$ cat src/rtl/onehot_scan_encoder_pkg.sv
// -----------------------------------------------------------------------------
// onehot_scan_encoder_pkg
//   Shared definitions for the one-hot scan encoder: line/code widths, the
//   controller state type and a population-count helper.
// -----------------------------------------------------------------------------
package onehot_scan_encoder_pkg;

    localparam int N_LINES = 8;                    // request lines
    localparam int CODE_W  = 3;                    // clog2(N_LINES)
    localparam int CNT_W   = 4;                    // holds 0..N_LINES

    typedef enum logic {
        IDLE = 1'b0,
        EMIT = 1'b1
    } state_t;

    // Number of set lines in an 8-bit request vector.
    function automatic logic [CNT_W-1:0] popcount8(input logic [7:0] v);
        logic [CNT_W-1:0] sum;
        sum = '0;
        for (int i = 0; i < 8; i++) begin
            sum = sum + {{(CNT_W-1){1'b0}}, v[i]};
        end
        return sum;
    endfunction

endpackage

$ cat src/rtl/onehot_scan_encoder_if.sv
// -----------------------------------------------------------------------------
// onehot_scan_encoder_if
//   Valid/ready code stream between the encoder (master) and a consumer
//   (slave).
//     code       : encoded line index {w0,w1,w2}, w0 = MSB
//     code_valid : code is presented
//     code_ready : consumer accepts the presented code
// -----------------------------------------------------------------------------
interface onehot_scan_encoder_if;
    import onehot_scan_encoder_pkg::*;

    logic [CODE_W-1:0] code;
    logic              code_valid;
    logic              code_ready;

    modport master (output code, output code_valid, input code_ready);
    modport slave  (input code, input code_valid, output code_ready);

endinterface

$ cat src/rtl/onehot_scan_encoder_prio_enc8.sv
// -----------------------------------------------------------------------------
// prio_enc8
//   Combinational 8-to-3 priority encoder with selectable direction.
//     lsb_first : 1 = lowest set index wins, 0 = highest set index wins
//     vec       : input lines
//     code      : index of the winning line (0 when vec is all-zero)
//     any       : at least one line is set
// -----------------------------------------------------------------------------
module prio_enc8
    import onehot_scan_encoder_pkg::*;
(
    input  logic               lsb_first,
    input  logic [N_LINES-1:0] vec,
    output logic [CODE_W-1:0]  code,
    output logic               any
);

    always_comb begin
        // NOTE: every output gets a value before any branch so no path can
        // leave it unassigned and infer a latch.
        code = '0;
        any  = |vec;
        // Later hits overwrite earlier ones, so the scan runs from the
        // lowest-priority end toward the winner.
        if (lsb_first) begin
            for (int i = N_LINES - 1; i >= 0; i--) begin
                if (vec[i]) code = CODE_W'(i);
            end
        end else begin
            for (int i = 0; i < N_LINES; i++) begin
                if (vec[i]) code = CODE_W'(i);
            end
        end
    end

endmodule

$ cat src/rtl/onehot_scan_encoder.sv
// -----------------------------------------------------------------------------
// onehot_scan_encoder
//   Captures an 8-line request vector on a start strobe and emits the 3-bit
//   index of every set line, one per valid/ready handshake, in priority
//   order; then pulses done. An all-zero capture pulses none instead.
//   Ports:
//     clk      : rising-edge clock
//     rst      : synchronous reset, active-high
//     en       : block enable; start is ignored while low
//     start    : capture strobe, sampled in IDLE only
//     y        : request lines, y[0] maps to code 000
//     cs       : code stream (code / code_valid / code_ready), master side
//     busy     : emission in progress
//     done     : one-cycle pulse after the last code is accepted
//     none     : one-cycle pulse when the captured vector was all-zero
//     pending  : number of set lines still to emit
// -----------------------------------------------------------------------------
module onehot_scan_encoder
    import onehot_scan_encoder_pkg::*;
#(
    parameter bit LSB_FIRST = 1'b1      // 1: y[0] emitted first
) (
    input  logic                         clk,
    input  logic                         rst,
    input  logic                         en,
    input  logic                         start,
    input  logic [N_LINES-1:0]           y,
    onehot_scan_encoder_if.master        cs,
    output logic                         busy,
    output logic                         done,
    output logic                         none,
    output logic [CNT_W-1:0]             pending
);

    state_t             state;
    logic [N_LINES-1:0] mask;           // lines not yet emitted

    logic [CODE_W-1:0]  cur_code;
    logic               cur_any_unused;
    logic [N_LINES-1:0] rest_mask;
    logic               rest_any;
    logic [CODE_W-1:0]  rest_code_unused;

    // Current code: mask is zero outside EMIT, so code reads 000 there.
    prio_enc8 u_cur (
        .lsb_first (LSB_FIRST),
        .vec       (mask),
        .code      (cur_code),
        .any       (cur_any_unused)
    );

    // Mask after the current line is accepted; empty means it was the last.
    assign rest_mask = mask & ~(N_LINES'(1) << cur_code);

    prio_enc8 u_rest (
        .lsb_first (LSB_FIRST),
        .vec       (rest_mask),
        .code      (rest_code_unused),
        .any       (rest_any)
    );

    assign busy          = (state == EMIT);
    assign cs.code_valid = busy;
    assign cs.code       = cur_code;

    // NOTE: all state is updated with non-blocking assignments so every
    // register sees the pre-edge values of the others.
    always_ff @(posedge clk) begin
        if (rst) begin
            state   <= IDLE;
            mask    <= '0;
            pending <= '0;
            done    <= 1'b0;
            none    <= 1'b0;
        end else begin
            done <= 1'b0;
            none <= 1'b0;
            unique case (state)
                IDLE: begin
                    if (en && start) begin
                        if (|y) begin
                            mask    <= y;
                            pending <= popcount8(y);
                            state   <= EMIT;
                        end else begin
                            none <= 1'b1;
                        end
                    end
                end
                EMIT: begin
                    // start/y/en are deliberately ignored here.
                    if (cs.code_ready) begin
                        mask    <= rest_mask;
                        pending <= pending - CNT_W'(1);
                        if (!rest_any) begin
                            state <= IDLE;
                            done  <= 1'b1;
                        end
                    end
                end
            endcase
        end
    end

endmodule

$ cat src/flat_wrapper.sv
// flat-port wrapper written by rule: the top's interface ports become plain ports
module onehot_scan_encoder_flat import onehot_scan_encoder_pkg::*;
#(
    parameter bit LSB_FIRST = 1'b1                              
)
  (clk, rst, en, start, y, busy, done, none, pending, cs_code, cs_code_valid, cs_code_ready);
  onehot_scan_encoder_if cs_i ();
  input  logic clk;
  input  logic rst;
  input  logic en;
  input  logic start;
  input  logic [N_LINES-1:0] y;
  output logic busy;
  output logic done;
  output logic none;
  output logic [CNT_W-1:0] pending;
  output wire logic [$bits(cs_i.code)-1:0] cs_code;
  output wire logic [$bits(cs_i.code_valid)-1:0] cs_code_valid;
  input wire logic [$bits(cs_i.code_ready)-1:0] cs_code_ready;
  assign cs_code = cs_i.code;
  assign cs_code_valid = cs_i.code_valid;
  assign cs_i.code_ready = cs_code_ready;
  onehot_scan_encoder #(.LSB_FIRST(LSB_FIRST)) u_core (.clk(clk), .rst(rst), .en(en), .start(start), .y(y), .cs(cs_i), .busy(busy), .done(done), .none(none), .pending(pending));
endmodule
$ cat config.mk
export PLATFORM = asap7
export DESIGN_NAME = onehot_scan_encoder_flat
export DESIGN_NICKNAME = d
export VERILOG_FILES = /design/src/rtl/onehot_scan_encoder_pkg.sv /design/src/rtl/onehot_scan_encoder_if.sv /design/src/rtl/onehot_scan_encoder_prio_enc8.sv /design/src/rtl/onehot_scan_encoder.sv /design/src/flat_wrapper.sv
export SDC_FILE = /design/constraint.sdc
export NUM_CORES = 1
export LEC_CHECK = 0
export ABC_AREA = 1
export BUFFER_PORTS_ARGS = -buffer_cell BUFx4_ASAP7_75t_R
export CAP_MARGIN = 0
export CORE_MARGIN = 1
export CORE_UTILIZATION = 50
export CORNER = TC
export DETAILED_ROUTE_END_ITERATION = 10
export PLACE_DENSITY = 0.74
export SYNTH_ARGS = -nofsm -noshare
export SYNTH_HDL_FRONTEND = slang
export SYNTH_SLANG_ARGS = --single-unit
$ cat constraint.sdc
# times in ps, capacitances in fF
create_clock -name clk -period 515 [get_ports clk]
set_clock_uncertainty 15 [all_clocks]
set_input_delay 25.75 -clock clk [delete_from_list [all_inputs] [get_ports clk]]
set_output_delay 25.75 -clock clk [all_outputs]
set_load 5 [all_outputs]
==> impl_metrics.csv, run 1 <==
group,metric,value,unit
status,outcome,"completed",
setup_path,r2r-end,"u_core.mask[4]",
route,wl_per_cell,1.42,um
setup_path,startpoint,"y[1]",
sta,setup_viol,0,
floorplan,coreArea,32.8,um^2
sta,rsz0062_at_grt,"false",
setup_path,endpoint,"u_core.pending[1]",
route,drc,0,
route,wl_m3,163,um
min_path,hp-class,"in2reg",
clock_tree,cts_buffer_depth,2,
synth,syn-num-nets,166,
power,pwr-share-clk,15.6,%
power,pwr-share-comb,49.7,%
synth,yosys.area.top_type,"DFFHQNx1",
sta,hold_violations,0,
power,p_per_area,5870,mW/mm^2
finish,synthToLayoutAreaGrowth,21.2,%
grt,grt_start_max_net_pins,22,
grt,m4_usage,2.29,%
power,power_leakage,16.8,nW
flow_run,maxCapViolations,0,
setup_path,crit_type,"in2reg",
placement,place.gp.congestion,0.486,
route,drt-m2-wl,113,um
sta,final.period_utilization,81.5,%
finish,regArea,4.37,um^2
finish,layout_commonest_cell,"INVx1",
route,finalWirelength,306,um
floorplan,dieWidth,7.85,um
clock_tree,cts-root-buf,"BUFx2",
synth,synthDistinctLibCells,27,
power,p_int,0.0000751,W
setup_path,crit_fanout,4,
synth,yosysWarnings,1,
floorplan,rows,21,
clock_tree,numCtsBuffers,3,
power,p_switching,0.0000467,W
synth,netlist_instances,149,
clock_tree,cts_tree,"built",
placement,placed_cells,209,
sta,hold_slack,1.42,ps
floorplan,start_util,52.2,%
sta,setup_tns,0,ps
clock_tree,htree_levels,1,
power,power.total,0.000122,W
route,m4WireLength,19,um
setup_path,arrival,443,ps
synth,synth_top_area_share,25.6,%
synth,synth_seq_cells,15,
power,sw_frac_of_total,38.3,%
finish,layout-drive-gt1-share,37.4,%
grt,m3_usage,14.9,%
grt,grt_pass1_vias,1281,
setup_path,reg2reg_from,"u_core.busy",
clock_tree,clock-sinks,15,
sta,report.final.slew_viol_count,0,
finish,fillerInstances,193,
placement,detailed_place.area,20.2,um^2
finish,final_nets,192,
finish,layout_common_cells,"INVx1, BUFx4, DFFHQNx1",
sta,post-route-min-period,420,ps
placement,hpwlAfterDp,256,um
grt,grt.total_usage,6.65,%
clock_tree,path_clk_slew,27,ps
sta,worst_pin_slew,201,ps
route,vias_per_cell,5.72,
synth,synthTopCellsByArea,"DFFHQNx1, INVx1, OA21x2",
synth,synthFlopType,"DFFHQNx1",
finish,final_area,20.7,um^2
finish,final_cells,216,
setup_path,reg2regPathDepth,7,
grt,use_m2,13.1,%
route,drt_iter0_drc,18,
route,antenna_left,0,
setup_path,crit_required,539,ps
setup_path,end_kind,"flop",
route,num_vias,1236,
sta,max_slew_margin,37.3,%
clock_tree,post_cts_resize_count,0,
setup_path,r2r_setup_slack,137,ps
power,seqPwrFrac,34.7,%
finish,multiInputGateArea,10.9,um^2
synth,synthArstFlopShare,0,%
placement,io_buffer_count,23,
synth,avgSynthCellArea,0.115,um^2
synth,ys_seq_area_share,25.6,%
floorplan,die-area,61.6,um^2
finish,num_antenna_cells,0,
sta,fmax,2380,MHz
grt,overflow,0,
route,dr.pass1.iters,2,
setup_path,cp-start-kind,"primary input",
grt,grt_pass1_wl,524,um
grt,busiest_layer,"M3",
floorplan,die_y,7.85,um
power,irDropWorstVdd,0.00296,V
clock_tree,clk_latency,43,ps
synth,syn_area,17.1,um^2
floorplan,ios,24,
area by class of cell:
type                    instances  share of cell area (%)
repair buffers                 27                    12.8
well taps                      42                    5.90
flip-flops and latches         15                    21.1
inverters                      29                    6.18
clock buffers                   4                    1.41
multi-input cells              99                    52.6
through the flow:
| step | util [%] | setup slack (ps) |
|---|---|---|
| finish | 63.3 | 95.4 |
| global route | 63.3 | 81.8 |
| CTS | 63.1 | 96.3 |
| detailed placement | 61.8 | 48.5 |
| global placement | 61.8 | 69.7 |
| floorplan | - | 108 |
what timing repair did:
item / 4_1_cts / 5_1_grt
endpoints found under the hold margin: 2 / 1
setup buffers: 0 / 0
hold buffers: 2 / 1
power groups by stage:
stage          combinational (W)   clock, W  sequential (W)
2_1_floorplan          0.0000496          0       0.0000429
3_3_place_gp           0.0000594          0       0.0000437
3_5_place_dp           0.0000602          0       0.0000438
4_1_cts                0.0000606  0.0000191       0.0000423
5_1_grt                0.0000629  0.0000202       0.0000426
6_report               0.0000605  0.0000190       0.0000423
per-layer routing:
metal | share of wire [%] | vias to the layer above
M7 | 0 | -
M6 | 0 | 0
M5 | 2.9 | 0
M4 | 6.2 | 11
M3 | 53 | 52
M2 | 37 | 654
M1 | - | 519
cell usage after synthesis (2+ instances only):
master    instances
AOI21x1          10
AO21x1            6
OAI21x1           8
XNOR2x2           4
INVx1            28
NOR3x1            2
NAND2x1          13
NAND2x2           2
OR4x1             3
OR3x1             2
OA21x2           12
NOR2x1           11
BUFx2             3
AND2x2            8
OA211x2           5
DFFHQNx1         15
BUFx3             2
AND3x1            3
FAx1              4
worst min-delay path by stage:
stage | from | end | slack, ps | cells after the start
global placement | rst | u_core.busy | 31 | 2
CTS | rst | u_core.done | 0.8 | 3
detailed placement | rst | u_core.busy | 32 | 2
global route | cs_code_ready | u_core.busy | 0.7 | 4
floorplan | rst | u_core.busy | 5 | 1
finish | cs_code_ready | u_core.busy | 1 | 4
kinds of logic after synthesis:
kind of cell    share of synthesized area [%]
simple gates                             26.7
compound gates                           27.7
buf+inv                                  10.6
flops                                    25.6
xor+xnor                                 4.68
fa+ha+maj                                4.77
worst max-delay path: stages:
cell and delay [ps]:
BUFx4 25, NAND2x1 20, INVx1 13, NOR2x1 15
FAx1 42, INVx1 18, FAx1 75, FAx1 33
INVx1 24, FAx1 48, AND2x2 26, AO21x1 22
AO21x1 21, OA211x2 34
state kept, by name (all words and copies together) (netlist names):
name and flops:
u_core.mask 8, u_core.pending 4, u_core.busy 1, u_core.done 1, u_core.none 1
No activity file was read; power rests on OpenSTA's default activity.
==> run 2, diff against run 1 <==
--- a/config.mk
+++ b/config.mk
@@ -12,7 +12,7 @@
 export CORE_UTILIZATION = 50
 export CORNER = TC
 export DETAILED_ROUTE_END_ITERATION = 10
-export PLACE_DENSITY = 0.74
+export PLACE_DENSITY = 0.77
 export SYNTH_ARGS = -nofsm -noshare
 export SYNTH_HDL_FRONTEND = slang
 export SYNTH_SLANG_ARGS = --single-unit
==> constraint.sdc (replaced) <==
# times in ps, capacitances in fF
create_clock -name clk -period 350 [get_ports clk]
set_clock_uncertainty 15 [all_clocks]
set_input_delay 17.5 -clock clk [delete_from_list [all_inputs] [get_ports clk]]
set_output_delay 17.5 -clock clk [all_outputs]
set_load 5 [all_outputs]
==> impl_metrics.csv, run 2 (same netlist as run 1, synthesis figures left out) <==
group,metric,value,unit
status,outcome,"finished, violations left",
status,violations,"setup timing",
floorplan,rows,21,
placement,hpwlAfterDp,264,um
setup_path,crit_type,"in2reg",
clock_tree,htree_levels,1,
clock_tree,path_clk_slew,28,ps
finish,regArea,4.37,um^2
route,wl_per_cell,1.46,um
finish,num_antenna_cells,0,
floorplan,start_util,52.2,%
setup_path,critPathSlowestCell,"FAx1",
setup_path,max_stage_delay,75,ps
floorplan,die-area,61.6,um^2
min_path,hp-class,"in2reg",
setup_path,crit_required,376,ps
finish,synthToLayoutAreaGrowth,29.5,%
sta,rsz0062_at_grt,"true",
setup_path,worst_path_most_repeated_cell,"FAx1",
route,drt-m2-wl,119,um
route,wl_m3,165,um
clock_tree,cts-root-buf,"BUFx2",
finish,fillerInstances,186,
finish,multiInputGateArea,11.0,um^2
finish,top_regs,"u_core.mask (8), u_core.pending (4)",
setup_path,crit_fanout,3,
route,vias_per_cell,6.02,
floorplan,ios,24,
power,power.total,0.000185,W
power,p_per_area,8370,mW/mm^2
power,irDropWorstVdd,0.00574,V
sta,fmax,2640,MHz
grt,grt_pass1_vias,1312,
floorplan,dieWidth,7.85,um
route,antenna_left,0,
floorplan,die_y,7.85,um
grt,overflow,0,
route,dr.pass1.iters,2,
power,power_leakage,18.9,nW
floorplan,coreArea,32.8,um^2
finish,final_nets,204,
sta,post-route-min-period,379,ps
route,num_vias,1372,
setup_path,arrival,405,ps
sta,hold_violations,0,
clock_tree,cts_buffer_depth,2,
setup_path,cp_top_family,"adder cells",
grt,grt.total_usage,7.22,%
finish,layout-drive-gt1-share,42.5,%
clock_tree,clock-sinks,15,
setup_path,path_buf_inv,4,
setup_path,cp-start-kind,"primary input",
setup_path,cp_cell_sequence,"BUFx12f > NAND2x2 > INVx2 > NOR2x1 > FAx1 > INVx1 > FAx1 > FAx1 > INVx1 > FAx1 > AND2x2 > AO21x1 > AO21x1 > OA211x2",
grt,grt_pass1_wl,554,um
clock_tree,numCtsBuffers,3,
placement,pre_cts_slack,-99.5,ps
grt,grt_start_max_net_pins,16,
sta,max_slew_margin,66.6,%
finish,largest-register,"u_core.mask",
sta,setup_ws,-29.3,ps
sta,setup_viol,2,
placement,io_buffer_count,23,
clock_tree,cts_tree,"built",
route,drt_iter0_drc,20,
route,finalWirelength,332,um
placement,place.gp.congestion,0.479,
finish,largest_register_ffs,8,
route,drc,0,
flow_run,maxCapViolations,0,
sta,worst_pin_slew,107,ps
sta,final.period_utilization,108,%
setup_path,end_kind,"flop",
finish,layout_commonest_cell,"INVx1",
sta,report.final.slew_viol_count,0,
clock_tree,clk_latency,44,ps
finish,layout_common_cells,"INVx1, BUFx4, DFFHQNx1",
route,m4WireLength,32,um
## run 2: changes by cell type in the layout (fill, tap and decap cells not counted), sizes merged
cell,previous run,this run
BUF,31,43
## run 2: final timing paths
check,start,end,slack [ps],depth (start not counted)
setup / recovery,y[0],u_core.pending[1],-29,14
hold / removal,y[7],u_core.mask[7],3,4
setup reg to reg,u_core.mask[6],u_core.busy,44,10
hold reg to reg,u_core.pending[3],u_core.pending[3],64,3
## run 2: timing repair
item	in CTS	in global routing
pin swaps	7	4
hold buffers	5	0
setup buffers	1	1
gates resized for setup	6	0
endpoints found under the hold margin	3	0
setup endpoints to repair	2	2
## run 2: final cells by class
class | count | area share, %
Timing Repair Buffer | 39 | 18.0
Inverter | 29 | 5.86
Sequential cell | 15 | 19.7
Clock buffer | 4 | 1.32
Multi-Input combinational cell | 99 | 49.5
Tap cell | 42 | 5.53
## run 2: worst register-to-register path: stages (launching register included)
cell      delay, ps
DFFHQNx1         72
INVx1            20
OAI21x1          17
NAND2x1          17
AOI21x1          31
OA21x2           36
NOR2x1           12
NAND3x1          28
OAI21x1          16
AOI21x1          14
BUFx2            19
## run 2: per-layer routing
layer | vias up | GRT usage (%) | part of all wire [%]
M1 | 543 | - | -
M2 | 736 | 14.7 | 36
M3 | 79 | 15.0 | 50
M4 | 14 | 2.22 | 9.6
M5 | 0 | 3.46 | 3.9
M6 | 0 | 0 | 0
M7 | - | 0 | 0
## run 2: metrics by stage
| step | cells | util [%] | instance area, um^2 | TNS, ps | hold slack (ps) |
|---|---|---|---|---|---|
| 2_1_floorplan | 149 | - | 17.2 | -72.4 | -2.79 |
| 3_3_place_gp | 217 | 64.1 | 21.0 | -201 | 23.6 |
| 3_5_place_dp | 217 | 64.1 | 21.0 | -258 | 23.3 |
| 4_1_cts | 227 | 67.4 | 22.1 | -49.2 | 2.99 |
| 5_1_grt | 228 | 67.6 | 22.2 | -69.1 | 2.56 |
| 6_report | 228 | 67.6 | 22.2 | -39.8 | 3.49 |
## run 2: power by group
group / internal, W / switching (W)
logic: 0.0000462 / 0.0000492
registers: 0.0000568 / 0.00000463
clock network: 0.0000116 / 0.0000169
total: 0.000115 / 0.0000707
